$ cat src/rtl/icetap_capture_ctrl.sv
// icetap capture sequencer: command/status shift chains, arm/trigger/post-trigger
// FSM, sample RAM write addressing and per-transaction readout addressing.
module icetap_capture_ctrl #(
  parameter  int ADDR_BITS = 8,
  localparam int CMD_W     = ADDR_BITS + 2,
  localparam int STATUS_W  = ADDR_BITS + 4
) (
  input  logic                 scan_clk,
  input  logic                 scan_reset,
  input  logic                 cmd_shift_ena,
  input  logic                 cmd_shift_data,
  input  logic                 cmd_shift_update,
  input  logic                 status_shift_update,
  input  logic                 status_shift_ena,
  output logic                 status_shift_data,
  input  logic                 data_shift_update,
  input  logic                 sample_ena,
  input  logic                 store,
  input  logic                 trigger,
  output logic                 mem_wr,
  output logic [ADDR_BITS-1:0] mem_waddr,
  output logic                 mem_rd,
  output logic [ADDR_BITS-1:0] mem_raddr,
  output logic [1:0]           state
);

  typedef enum logic [1:0] {
    S_IDLE  = 2'd0,
    S_ARMED = 2'd1,
    S_POST  = 2'd2,
    S_DONE  = 2'd3
  } state_t;

  state_t               state_q, state_n;
  logic [CMD_W-1:0]     cmd_sr;
  logic [STATUS_W-1:0]  status_sr;
  logic [ADDR_BITS-1:0] post_cnt_r;
  logic [ADDR_BITS-1:0] post_left;
  logic [ADDR_BITS-1:0] wr_ptr;
  logic [ADDR_BITS-1:0] rd_ptr;
  logic [ADDR_BITS-1:0] trig_addr;
  logic                 wrapped;
  logic                 triggered;

  // command decode; abort overrides arm when both bits are set
  logic                 abort_cmd, arm_cmd;
  logic [ADDR_BITS-1:0] cmd_post;

  assign cmd_post  = cmd_sr[ADDR_BITS-1:0];
  assign abort_cmd = cmd_shift_update && cmd_sr[ADDR_BITS+1];
  assign arm_cmd   = cmd_shift_update && cmd_sr[ADDR_BITS] && !abort_cmd;

  logic                 wr_en, trig_hit, post_dec, arm_go;
  logic [ADDR_BITS-1:0] wr_ptr_n;
  logic                 wrapped_n;

  always_comb begin
    state_n  = state_q;
    wr_en    = 1'b0;
    trig_hit = 1'b0;
    post_dec = 1'b0;
    arm_go   = 1'b0;
    case (state_q)
      S_IDLE: begin
        if (arm_cmd) begin
          state_n = S_ARMED;
          arm_go  = 1'b1;
        end
      end
      S_ARMED: begin
        // the trigger sample is always kept, regardless of the store mask
        if (sample_ena && trigger) begin
          wr_en    = 1'b1;
          trig_hit = 1'b1;
          state_n  = (post_left == '0) ? S_DONE : S_POST;
        end else if (sample_ena && store) begin
          wr_en = 1'b1;
        end
      end
      S_POST: begin
        if (sample_ena && store) begin
          wr_en    = 1'b1;
          post_dec = 1'b1;
          if (post_left == ADDR_BITS'(1)) state_n = S_DONE;
        end
      end
      S_DONE: begin
        if (arm_cmd) begin
          state_n = S_ARMED;
          arm_go  = 1'b1;
        end
      end
      default: state_n = S_IDLE;
    endcase
    // abort freezes pointers and flags, so the sample in that cycle is dropped
    if (abort_cmd || scan_reset) begin
      state_n  = S_IDLE;
      wr_en    = 1'b0;
      trig_hit = 1'b0;
      post_dec = 1'b0;
      arm_go   = 1'b0;
    end
  end

  assign wr_ptr_n  = wr_ptr + 1'b1;
  assign wrapped_n = wrapped || (wr_ptr == '1);

  always_ff @(posedge scan_clk) begin
    if (scan_reset) begin
      state_q    <= S_IDLE;
      cmd_sr     <= '0;
      status_sr  <= '0;
      post_cnt_r <= '0;
      post_left  <= '0;
      wr_ptr     <= '0;
      rd_ptr     <= '0;
      trig_addr  <= '0;
      wrapped    <= 1'b0;
      triggered  <= 1'b0;
      mem_rd     <= 1'b0;
    end else begin
      state_q <= state_n;

      if (cmd_shift_ena)    cmd_sr     <= {cmd_sr[CMD_W-2:0], cmd_shift_data};
      if (cmd_shift_update) post_cnt_r <= cmd_post;

      if (arm_go) begin
        // post_cnt is latched in this same cycle, so take it straight from the chain
        wr_ptr    <= '0;
        wrapped   <= 1'b0;
        triggered <= 1'b0;
        post_left <= cmd_post;
      end else if (wr_en) begin
        wr_ptr  <= wr_ptr_n;
        wrapped <= wrapped_n;
        if (trig_hit) begin
          trig_addr <= wr_ptr;
          triggered <= 1'b1;
        end
        if (post_dec) post_left <= post_left - 1'b1;
      end

      mem_rd <= data_shift_update && (state_q == S_DONE);
      if (mem_rd) rd_ptr <= rd_ptr + 1'b1;
      // entering DONE always coincides with a write; point at the oldest sample
      if (state_n == S_DONE && state_q != S_DONE)
        rd_ptr <= wrapped_n ? wr_ptr_n : '0;

      if (status_shift_update)
        status_sr <= {state_q, triggered, wrapped, trig_addr};
      else if (status_shift_ena)
        status_sr <= {status_sr[STATUS_W-2:0], 1'b0};
    end
  end

  assign mem_wr            = wr_en;
  assign mem_waddr         = wr_ptr;
  assign mem_raddr         = rd_ptr;
  assign state             = state_q;
  assign status_shift_data = status_sr[STATUS_W-1];

endmodule

$ cat config.mk
export PLATFORM = ihp-sg13g2
export DESIGN_NAME = icetap_capture_ctrl
export DESIGN_NICKNAME = d
export VERILOG_FILES = /design/src/rtl/icetap_capture_ctrl.sv
export SDC_FILE = /design/constraint.sdc
export NUM_CORES = 1
export LEC_CHECK = 0
export BUFFER_PORTS_ARGS = -buffer_cell sg13g2_buf_4
export CAP_MARGIN = 20
export CORE_MARGIN = 20
export CORE_UTILIZATION = 58
export DETAILED_ROUTE_END_ITERATION = 10
export PLACE_DENSITY_LB_ADDON = 0.2
export SLEW_MARGIN = 30
export SYNTH_ARGS = -nofsm -noshare
export SYNTH_HDL_FRONTEND = slang
export SYNTH_SLANG_ARGS = --single-unit
$ cat constraint.sdc
create_clock -name scan_clk -period 2.75 [get_ports scan_clk]
set_clock_uncertainty 0.1 [all_clocks]
set_input_delay 0.4125 -clock scan_clk [delete_from_list [all_inputs] [get_ports scan_clk]]
set_output_delay 0.4125 -clock scan_clk [all_outputs]
set_load 0.03 [all_outputs]
* Yosys cells after proc, flatten, opt, wreduce, memory -nomap -nowiden
Index checks and enable logic that the tools add are counted.
** Operators by class
- Bitwise operators :: 1
- Add/sub/neg operators :: 3
- Reduce and logical (&&, ||, !) cells :: 21
- Eq/ne operators :: 7
- Mux-type cells :: 27
** Operators by type and width (count)
- 8-bit 2-to-1 mux :: 6
- 12-bit 2-to-1 mux :: 2
- 8-bit by 1-bit adder with 8-bit output, second input constant :: 2
- 1-bit 2-to-1 mux :: 12
- 2-bit 2-to-1 mux :: 5
- 8-bit by 1-bit equality test with 1-bit output, second input constant :: 1
- 8-bit equality test, second input constant :: 1
- 8-bit logical NOT :: 1
- 2-bit nonzero test :: 4
- 8-bit by 1-bit subtractor with 8-bit output, second input constant :: 1
- 1-bit logical AND :: 7
- 2-bit equality test, second input constant :: 3
- 2-bit one-hot mux with 3 select lines :: 1
- 2-bit AND reduction :: 2
- 2-bit OR reduction :: 2
- 3-bit AND reduction :: 1
- 2-bit by 1-bit equality test with 1-bit output, second input constant :: 1
- 2-bit logical NOT :: 1
- 1-bit logical OR :: 2
- 2-bit inequality test, second input constant :: 1
- 1-bit one-hot mux with 2 select lines :: 1
- 1-bit logical NOT :: 1
- 1-bit NOT :: 1
** Word-level totals
- Bits of input ports :: 11
- Register bits :: 59

* Logic depth before layout (Yosys ltp)
Gate-level depths: netlist of the first run.
- Depth in word-level cells :: 9
- Mapped depth :: 9
- Depth with buffers taken out :: 7

* Worst setup path before layout of the first run
OpenSTA, ideal clock, no wires.
- Kind :: input to register
- From :: input cmd_shift_update
- To :: register rd_ptr[5] (netlist: mem_raddr[5])
- Arrival time :: 1.264 ns
- Stages on the path :: 7
- Setup time :: 0.138 ns
- Setup slack :: 1.248 ns
- Required time :: 2.512 ns
- Path buffers :: 1
- Cell sequence :: a21o_1 > buf_2 > a21o_1 > or3_1 > a21oi_2 > nand3_1 > a221oi_1
** On the way
- Word-level cells in the longest chain between the ends :: 9
- Elaborated cells on any way between the ends :: 12
** Ends and longest elaborated chain
- start: declaration :: RTL line 12 : input logic cmd_shift_update,
- 1-bit logical AND :: RTL line 50 : assign abort_cmd = cmd_shift_update && cmd_sr[ADDR_BITS+1];
- 1-bit logical NOT :: RTL line 51 : assign arm_cmd = cmd_shift_update && cmd_sr[ADDR_BITS] && !abort_cmd;
- 1-bit logical AND :: RTL line 51
- 2-bit 2-to-1 mux :: RTL line 65, 88
- 2-bit one-hot mux with 3 select lines :: RTL line 63 : case (state_q)
- 2-bit 2-to-1 mux * :: RTL line 96 : if (abort_cmd || scan_reset) begin
- 2-bit equality test * :: RTL line 146 : if (state_n == S_DONE && state_q != S_DONE)
- 1-bit logical AND * :: RTL line 146
- 8-bit 2-to-1 mux or 2-bit nonzero test (tied branches)
- end signal: assignment :: RTL line 144 : if (mem_rd) rd_ptr <= rd_ptr + 1'b1;
- end signal: assignment :: RTL line 147 : rd_ptr <= wrapped_n ? wr_ptr_n : '0;
- end: declaration :: RTL line 40 : logic [ADDR_BITS-1:0] rd_ptr;
Every way passes the cells marked *; elsewhere a longest branch is shown, timed or not.
A chain may end at the register's enable or synchronous reset.

* Final worst setup path of the first run
- From :: register state_q[1] (netlist: state[1])
- To :: output mem_wr
** On the way
- Word-level cells in the longest chain between the ends :: 3
- Elaborated cells on any way between the ends :: 4
** Ends and longest elaborated chain
- start: declaration :: RTL line 34 : state_t state_q, state_n;
- start signal: assignment :: RTL line 122 : state_q <= state_n;
- 2-bit equality test or 2-bit by 1-bit equality test with 1-bit output (tied branches) :: RTL line 63
- 1-bit one-hot mux with 2 select lines * :: RTL line 63
- 1-bit 2-to-1 mux * :: RTL line 96
- end: declaration :: RTL line 20 : output logic mem_wr,
Marks and branches as above.

==> results.md, run 1 <==
* Status: finished, violations left
* Failing checks: max-fanout violations
* PortBufs at 31
* Metal2 WL at ~6000 µm
* CTS clk-pin slew, worst paths at ~30 ps
* Commonest cells post-synth: 59 x dfrbpq_1, 53 x nand2_1, 45 x a21oi_1, 40 x nor2_1, 22 x nand2b_1
* Gpl congestion at roughly 0.5
* Pwr/cell area at roughly 260 nW/µm²
* Leak Pwr at ~0.2 µW
* WL final at 10800 µm
* Synth-to-Final Area Change at 22.0%
* Hold_buf cts at 0
* WL Metal3 at approximately 4300 µm
* Clk buf depth at 2
* Max-cap violations at 0
* First-pass GRT wire length at 17300 µm
* Core Rows at 26
* Mapped cell area at ~5900 µm²
* Finished Layout Cells at 500
* Top-count cell post-synth: dfrbpq_1
* Max VDD drop at 3.25 mV
* Max-fanout violation count at 1
* Top Metal Used: Metal4
* Ys Warns at 1
* CP arrival at 1430 ps
* Final Hold Fails at 0
* Clk Latency, worst-skew pair at 330 ps
* Setup violators final at 0
* All-Layer GR Usage at ~8%
* # fillers at 470
* FMAX at around 500 MHz
* TritonCTS buffer count at 17
* Die area at approximately 20000 µm²
* Setup_tns at 0 ps
* First-iteration detailed-routing DRC count at 190
* Antenna-violating nets left at 0
* Largest net degree at the start of global routing at 17
* Length of routed Metal4 wiring at roughly 520 µm
* TAP cells at 0
* DR vias at around 3000
* Post-layout util at between 70% and 80%
* Drt wl/cell at 21.6 µm
* CP Launch Type: flop
* Top cell type's share of synthesized area at around 49%
* Synthesized netlist cell count at around 380
* Fin area at roughly 7200 µm²
* # diodes at 0
* Top cells by area, synth: dfrbpq_1 49%, a21oi_1 6.9%, nand2_1 6.5%, nor2_1 4.9%, xnor2_1 3.4%
* Netlist cell types at 31
* DP HPWL at about 8400 µm
* CTS tree: done
* Top Ports at 32
* Slew Viols, Final at 0
* Die Span Y at 141 µm
* Number of post-CTS setup repair buffers at 0
* CP Data Required Time at approximately 2200 ps
* Register area share after synthesis at 48.7%
* Worst slew pin tran at approximately 330 ps
* Nets@finish at 508
* Die width at approximately 140 µm
* Total core area at 9910 µm²
* Initial Util at 59.9%
* Avg Cell Area, Syn at 15.4 µm²
* FF-to-FF setup slack at 920 ps
* CP Capture Type: primary output
* Synth Flop Type: dfrbpq_1
* DRC viols at 0
* Post-synth top area cell: dfrbpq_1
* Placement Cell Area at between 6000 and 7000 µm²
* Grt total ovfl at 0
* Clk root buf: buf_4
* H-Tree Depth at 4
* Antenna violations before repair at 0
* Clock Sinks at about 60
* Post-CTS resize count at 0
* Post-Place Cells at 478
* Final period utilization at slightly above 70%
* Post-synthesis register bit count at 59
* Number of global-route vias before repair at 2835
* WS Path Type: reg -> out
* Crit path max fanout at 8
* Routed vias/inst at roughly 5.9
* Initial DRT Pass Iterations at 4
* Worst min-delay path class: in -> reg
* Share of cells above drive strength 1 at about a tenth
* RSZ-0062 raised after global routing: false
* Rel. slew slack at a little under 90%
* Clock period minus worst slack at 1940 ps
-- worst paths after layout --
kind / start / endpoint / cells past startpoint
worst max register to register: state[0] / post_left[6] / 9
worst max-delay path: state[1] / mem_wr / 5
worst min-delay path: scan_reset / post_left[0] / 2
worst min register to register: trig_addr[0] / trig_addr[0] / 2
-- flip-flops by register name, indices dropped and copies added, names as in the netlist --
name and count:
mem_raddr 8, trig_addr 8, wrapped 1, state 2, cmd_sr 10, mem_waddr 8, status_sr 12, mem_rd 1
triggered 1, post_left 8
-- cells in the final DEF (no fill, tap or decap), types with 18 or more instances in the layout --
cell and n:
nand2b_1 22, a21oi_1 45, inv_1 22, buf_1 27, nor2_1 40, dfrbpq_1 59, buf_4 32, nand2_1 53
o21ai_1 18, tiehi 59
-- kinds of logic (layout without fill, tap and decap cells) --
| logic type | count (synthesis) | in the layout | share of synthesized area [%] |
|---|---|---|---|
| flops | 59 | 59 | 48.7 |
| xor+xnor | 20 | 20 | 4.89 |
| compound gates | 93 | 93 | 16.1 |
| simple gates | 168 | 168 | 24.3 |
| mux | 4 | 4 | 1.22 |
| other cells | 1 | 59 | 0.122 |
| buf+inv | 39 | 97 | 4.62 |
-- layout make-up --
type	count	area, µm²	area share [%]
inverters	17	92.5	1.28
clock buffers	17	392	5.42
multi-input cells	285	2760	38.1
repair buffers	58	646	8.93
tie cells	59	428	5.92
flip-flops and latches	59	2890	39.9
clock inverters	5	27.2	0.376
-- report_power, final --
part	switching, µW	total [µW]	internal, µW
logic	30.7	47.3	16.5
registers	0.797	1160	1160
clock network	249	692	443
-- worst max-delay path, stage by stage, from the launching register on --
cell      delay (ps)
dfrbpq_1         300
nand3b_1         130
o21ai_1           50
nand3_1          300
inv_1            160
buf_4            150
-- layer usage --
| metal | global-route usage (%) | vias up |
|---|---|---|
| Metal1 | - | 1534 |
| Metal2 | 21.9 | 1294 |
| Metal3 | 11.0 | 100 |
| Metal4 | 0 | 0 |
| Metal5 | 0 | - |
-- through the flow --
step,hold WS (ps),setup slack (ps),power [µW]
global placement,183,888,1220
global route,112,678,1950
finish,123,808,1900
floorplan,173,1250,1200
detailed placement,189,844,1220
CTS,117,798,1910
No activity file was read; power rests on OpenSTA's default activity.
==> inputs of run 2 (changes only) <==
- CORE_UTILIZATION: 58 -> 53
- clock period: 2.75 -> 1.6 ns (I/O delays scaled with it)
==> run 2 against run 1 <==
  * The run still ends with max-fanout violations unresolved
  * First-iteration DRC count increased by 6.3%
  * Cell count increased by 3.4%
  * Utilization decreased by 3.8 points
==> results.md, run 2 (synthesis gave the netlist of run 1 again) <==
* Crit-path slowest cell: dfrbpq_2 (was dfrbpq_1)
* TAP cells at 0 (unchanged)
* Slew Viols, Final at 0 (unchanged)
* Storage element area at 2890 µm² (about the same)
* CP arrival at 1160 ps (was 1430 ps)
* H-Tree Depth at 4 (unchanged)
* Initial Util at 55.0% (was 59.9%)
* Post-Place Cells at 489 (was 478)
* Worst hold endpoint: status_sr[1] (was post_left[0])
* Largest net degree at the start of global routing at 17 (unchanged)
* Max-cap violations at 0 (unchanged)
* PortBufs at 31 (unchanged)
* CTS tree: done (unchanged)
* # fillers at 531 (was 470)
* Share of cells above drive strength 1 at 11.8% (was 10.2%)
* Gpl congestion at 0.485 (was 0.497)
* Initial DRT Pass Iterations at 4 (unchanged)
* First-iteration detailed-routing DRC count at 202 (was 190)
* CP Capture Type: primary output (unchanged)
* Antenna-violating nets left at 0 (unchanged)
* Worst min-delay path class: in -> reg (unchanged)
* All-Layer GR Usage at 7.31% (was 7.86%)
* Nets@finish at 525 (was 508)
* Finished Layout Cells at 517 (was 500)
* FMAX at roughly 670 MHz
* Max VDD drop at 5.22 mV (was 3.25 mV)
* Fin Hold WS at 17.7 ps (was 123 ps)
* Synth-to-Final Area Change at 25.7% (was 22.0%)
* Final period utilization at ~93%
* Core Rows at 27 (was 26)
* Die area at 21300 µm² (was 19900 µm²)
* Hold path depth at 3 (was 2)
* Post-place setup slack at 114 ps (was 844 ps)
* Post-layout util at 69.2% (was 73.0%)
* Top Ports at 32 (unchanged)
* WL final at 10900 µm (was 10800 µm)
* Grt total ovfl at 0 (unchanged)
* # diodes at 0 (unchanged)
* Status: finished, violations left (unchanged)
* Hold Startpoint: status_shift_update (was scan_reset)
* CP Launch Type: flop (unchanged)
* Commonest non-fill, non-tap cell in the layout: tiehi
* Top flop regs: status_sr (12), cmd_sr (10) (unchanged)
* Rel. slew slack at 89.8% (was 86.8%)
* Drt wl/cell at 21.1 µm (was 21.6 µm)
* TritonCTS buffer count at 17 (unchanged)
* Die width at 146 µm (was 141 µm)
* Failing checks: max-fanout violations (unchanged)
* Clk Latency, worst-skew pair at 330 ps (about the same)
* Worst-case reg-to-reg path depth at 7 (was 9)
* Worst slew pin tran at 257 ps (was 330 ps)
* Largest reg by FF count: status_sr (unchanged)
* First-pass GRT wire length at 17600 µm (was 17300 µm)
* Final Hold Fails at 0 (unchanged)
* Clock Sinks at 59 (unchanged)
* Crit path buf inv count at 3 (was 2)
* Worst path cell trace: buf_8 -> o21ai_1 -> o21ai_1 -> nand3_1 -> inv_2 -> buf_4 (was nand3b_1 -> o21ai_1 -> nand3_1 -> inv_1 -> buf_4)
* Total core area at 10800 µm² (was 9910 µm²)
* DP HPWL at 8310 µm (was 8370 µm)
* Leak Pwr at 0.248 µW (was 0.203 µW)
* Final setup margin at 105 ps (was 808 ps)
* Antenna violations before repair at 0 (unchanged)
* DRC viols at 0 (unchanged)
* Max-fanout violation count at 1 (unchanged)
* Top Family by Delay on Critical Path: buffers and inverters (was simple AND/OR/NAND/NOR gates)
* Most frequent cells in the layout: 59 x tiehi, 57 x dfrbpq_1, 53 x nand2_1, 45 x a21oi_1, 40 x nor2_1 (was 59 x dfrbpq_1, 59 x tiehi, 53 x nand2_1, 45 x a21oi_1, 40 x nor2_1)
* CTS clk-pin slew, worst paths at 30 ps (about the same)
* Crit path max fanout at 7 (was 8)
* R2r startpoint: post_left[4] (was state[0])
* Clk buf depth at 2 (unchanged)
* CP dominant cell by count: o21ai_1
* Multi-input logic area at 2770 µm² (was 2760 µm²)
* Crit path largest cell delay at 230 ps (was 300 ps)
* DR vias at 2880 (was 2928)
* CP Data Required Time at 1260 ps (was 2240 ps)
* Clk root buf: buf_4 (unchanged)
* Max reg flops at 12 (unchanged)
* Number of global-route vias before repair at 2920 (was 2835)
* Routed vias/inst at 5.57 (was 5.86)
* Pwr/cell area at 440 nW/µm² (was 263 nW/µm²)
* Setup violators final at 0 (unchanged)
* Worst reg2reg endpoint: mem_raddr[5] (was post_left[6])
* WS Path Type: reg -> out (unchanged)
* Clock period minus worst slack at about 1500 ps
* FF-to-FF setup slack at 120 ps (was 920 ps)
* Die Span Y at 146 µm (was 141 µm)
-- run 2: cell types whose count changed in the layout (fill, tap and decap cells not counted), sizes merged --
cell / delta
dlygate4sd3: +3
buf: +14
-- run 2: through the flow --
step                      total power, µW  setup TNS [ps]  instance area, µm²
final                                3280               0                7460
after global routing                 3380           -17.4                7460
after CTS                            3300               0                7400
after detailed placement             2100               0                6930
after global placement               2100               0                6930
after floorplan                      2070               0                6350
-- run 2: cell type report --
cell class                 instances  share of cell area, %
inverter                          17                   1.27
sequential                        59                   38.8
clock buffer                      17                   5.26
clock inverter                     5                  0.365
multi-input combinational        285                   37.2
timing repair buffer              75                   11.4
tie                               59                   5.74
-- run 2: worst max-delay path by stage --
stage,from,to,cells after the start
after floorplan,state[0],mem_raddr[1],7
after global routing,post_left[4],mem_raddr[5],7
after detailed placement,sample_ena,mem_raddr[1],7
after CTS,state[0],mem_wr,6
after global placement,sample_ena,mem_raddr[1],7
final,state[0],mem_wr,6
-- run 2: per-layer routing --
layer / GRT usage, % / wire length [µm]
Metal2: 19.9 / 6200
Metal3: 10.4 / 4310
Metal4: 0.0866 / 382
Metal5: 0 / 15
-- run 2: what timing repair did --
item | 4_1_cts | 5_1_grt
cloned | 0 | 0
resized for setup | 2 | 4
endpoints found under the hold margin | 4 | 0
hold buffers | 3 | 0
pin swaps | 1 | 3
endpoints found under the setup margin | 1 | 6
setup buffers | 0 | 3
-- run 2: worst min-delay path, delay by kind of cell --
kind | cells | cell delay, ps
buf+inv | 1 | 70
compound gates | 1 | 70
simple gates | 1 | 30
-- run 2: where the power goes --
part / switching, µW / internal [µW] / total, µW
Sequential: 1.22 / 2000 / 2000
Clock: 436 / 761 / 1200
Combinational: 52.4 / 33.0 / 85.4
Total: 489 / 2790 / 3280
==> inputs of run 3 (changes only) <==
- CORE_UTILIZATION: 53 -> 58
- REMOVE_ABC_BUFFERS: not set -> 1
- TNS_END_PERCENT: not set -> 1
- clock period: 1.6 -> 1.4 ns (I/O delays scaled with it)
==> run 3 against run 2 <==
  * The run ends with max-fanout violations, negative setup slack unresolved
  * Power increased by 14%
  * Highest routed layer unchanged
  * Count of clock-buffer cells in the layout stayed put
  * Critical path type is now reg -> reg
  * Cell count up 6.4%
  * Sequential cell count unchanged
  * Largest power group unchanged
  * First-iteration DRC count grew 6.4%
  * Critical endpoint is now mem_raddr[2]
  * Combinational power rose by 25%
  * Utilization increased by 10 points
  * Clock power is 13% higher
  * Critical path depth increased by 1
==> results.md, run 3 (synthesis gave the netlist of run 1 again) <==
* Max-cap violations at 0 (unchanged)
* Largest net degree at the start of global routing at 17 (unchanged)
* Pwr/cell area at 477 nW/µm² (was 440 nW/µm²)
* Final period utilization at 102%
* RSZ-0062 raised after global routing: true
* Post-place setup slack at -55.3 ps (was 114 ps)
* Setup violators final at 4 (was 0)
* Final Hold Fails at 0 (unchanged)
* DP HPWL at 8320 µm (was 8310 µm)
* TAP cells at 0 (unchanged)
* Top Ports at 32 (unchanged)
* Worst-case reg-to-reg path depth at 7 (unchanged)
* DR vias at 3063 (was 2880)
* Drt wl/cell at 20.5 µm (was 21.1 µm)
* Final setup margin at -34.0 ps (was 105 ps)
* Multi-input logic area at 2840 µm² (was 2770 µm²)
* # fillers at 395 (was 531)
* Largest reg by FF count: status_sr (unchanged)
* Worst slew pin tran at 213 ps (was 257 ps)
* Synth-to-Final Area Change at 32.5% (was 25.7%)
* Storage element area at 2900 µm² (was 2890 µm²)
* Gpl congestion at 0.503 (was 0.485)
* Top flop regs: status_sr (12), cmd_sr (10) (unchanged)
* Total power draw at 3750 µW (was 3280 µW)
* Max-fanout violation count at 1 (unchanged)
* Clock period minus worst slack at 1430 ps
* TritonCTS buffer count at 17 (unchanged)
* CP Launch Type: flop (unchanged)
* First-iteration detailed-routing DRC count at 215 (was 202)
* DRC viols at 0 (unchanged)
* Die Span Y at 141 µm (was 146 µm)
* Hold path depth at 5 (was 3)
* Grt total ovfl at 0 (unchanged)
* Clk buf depth at 2 (unchanged)
* WS Path Type: reg -> reg (was reg -> out)
* H-Tree Depth at 4 (unchanged)
* Clock Sinks at 59 (unchanged)
* Worst min-delay path class: in -> reg (unchanged)
* CTS tree: done (unchanged)
* Status: finished, violations left (unchanged)
* Slew Viols, Final at 0 (unchanged)
* Leak Pwr at 0.183 µW (was 0.248 µW)
* CTS clk-pin slew, worst paths at 30 ps (about the same)
* Crit path max fanout at 6 (was 7)
* Die area at 19900 µm² (was 21300 µm²)
* Length of routed Metal4 wiring at 744 µm (was 382 µm)
* Clk root buf: buf_4 (unchanged)
* FMAX at around 700 MHz
* Routed vias/inst at 5.57 (about the same)
* Most frequent cells in the layout: 59 x tiehi, 55 x dfrbpq_1, 53 x nand2_1, 52 x buf_1, 43 x a21oi_1 (was 59 x tiehi, 57 x dfrbpq_1, 53 x nand2_1, 45 x a21oi_1, 40 x nor2_1)
* Commonest non-fill, non-tap cell in the layout: tiehi (unchanged)
* Nets@finish at 558 (was 525)
* Rel. slew slack at 91.5% (was 89.8%)
* CP Data Required Time at 1490 ps (was 1260 ps)
* Antenna violations before repair at 0 (unchanged)
* Core Rows at 26 (was 27)
* Clk Latency, worst-skew pair at 330 ps (about the same)
* CP arrival at 1520 ps (was 1160 ps)
* All-Layer GR Usage at 8.01% (was 7.31%)
* Initial DRT Pass Iterations at 4 (unchanged)
* Failing checks: max-fanout violations, negative setup slack (was max-fanout violations)
* Share of cells above drive strength 1 at 16.0% (was 11.8%)
* WL Metal3 at 4410 µm (was 4310 µm)
* First-pass GRT wire length at 17900 µm (was 17600 µm)
* CP Capture Type: flop (was primary output)
* Max reg flops at 12 (unchanged)
* WL final at 11300 µm (was 10900 µm)
* Die width at 141 µm (was 146 µm)
* Max VDD drop at 8.73 mV (was 5.22 mV)
* Total core area at 9910 µm² (was 10800 µm²)
* # diodes at 0 (unchanged)
* PortBufs at 31 (unchanged)
* Antenna-violating nets left at 0 (unchanged)
* Number of global-route vias before repair at 3000 (was 2920)
* Initial Util at 59.9% (was 55.0%)
* Metal2 WL at 6080 µm (was 6200 µm)
==> run 3: cell types whose count changed in the layout (fill, tap and decap cells not counted), sizes merged <==
cell	change
buf	+31
dlygate4sd3	+2
==> run 3: final cells by class <==
type                    count  area share [%]
clock inverters             5           0.346
tie cells                  59            5.45
inverters                  17            1.20
multi-input cells         285            36.1
clock buffers              17            4.98
repair buffers            108            15.0
flip-flops and latches     59            36.9
==> run 3: critical path, stage by stage (launching register included) <==
cell and delay (ps):
dfrbpq_2 190, buf_4 80, nand3b_1 130, mux2_2 200, nor4_1 200, o21ai_1 120, a21o_1 140, a221oi_1 140
==> run 3: per-stage QoR <==
| stage | cells | hold slack, ps | util [%] | cell area (µm²) | TNS (ps) |
|---|---|---|---|---|---|
| after floorplan | 420 | 163 | - | 6170 | -5170 |
| after global placement | 513 | 184 | 71.9 | 7130 | -21.4 |
| after detailed placement | 513 | 187 | 71.9 | 7130 | -217 |
| after CTS | 548 | 49.0 | 78.0 | 7730 | -39.3 |
| after global routing | 550 | 66.7 | 79.4 | 7860 | -1040 |
| final | 550 | 60.7 | 79.4 | 7860 | -63.9 |
==> run 3: path summary, 6_finish.rpt <==
path                    start  slack, ps           end
max                  state[1]        -30  mem_raddr[2]
min          status_shift_ena         60  status_sr[9]
max reg2reg          state[1]        -30  mem_raddr[2]
min reg2reg      trig_addr[2]        200  trig_addr[2]
==> run 3: per-layer routing <==
metal | global-route usage [%] | vias to the layer above | part of all wire (%)
Metal1 | - | 1635 | -
Metal2 | 22.1 | 1308 | 54
Metal3 | 11.3 | 118 | 39
Metal4 | 0 | 2 | 6.6
Metal5 | 0 | - | 0.31
==> run 3: power breakdown <==
group	internal [µW]	total [µW]	switching, µW
combinational	44.4	107	62.8
clock	869	1360	487
sequential	2280	2290	1.59
total	3200	3750	552
==> run 3: what timing repair did <==
item	4_1_cts	5_1_grt
pin swaps	4	13
endpoints found under the setup margin	12	26
gates resized for setup	10	20
endpoints found under the hold margin	7	0
hold buffers	5	0
setup buffers	8	2
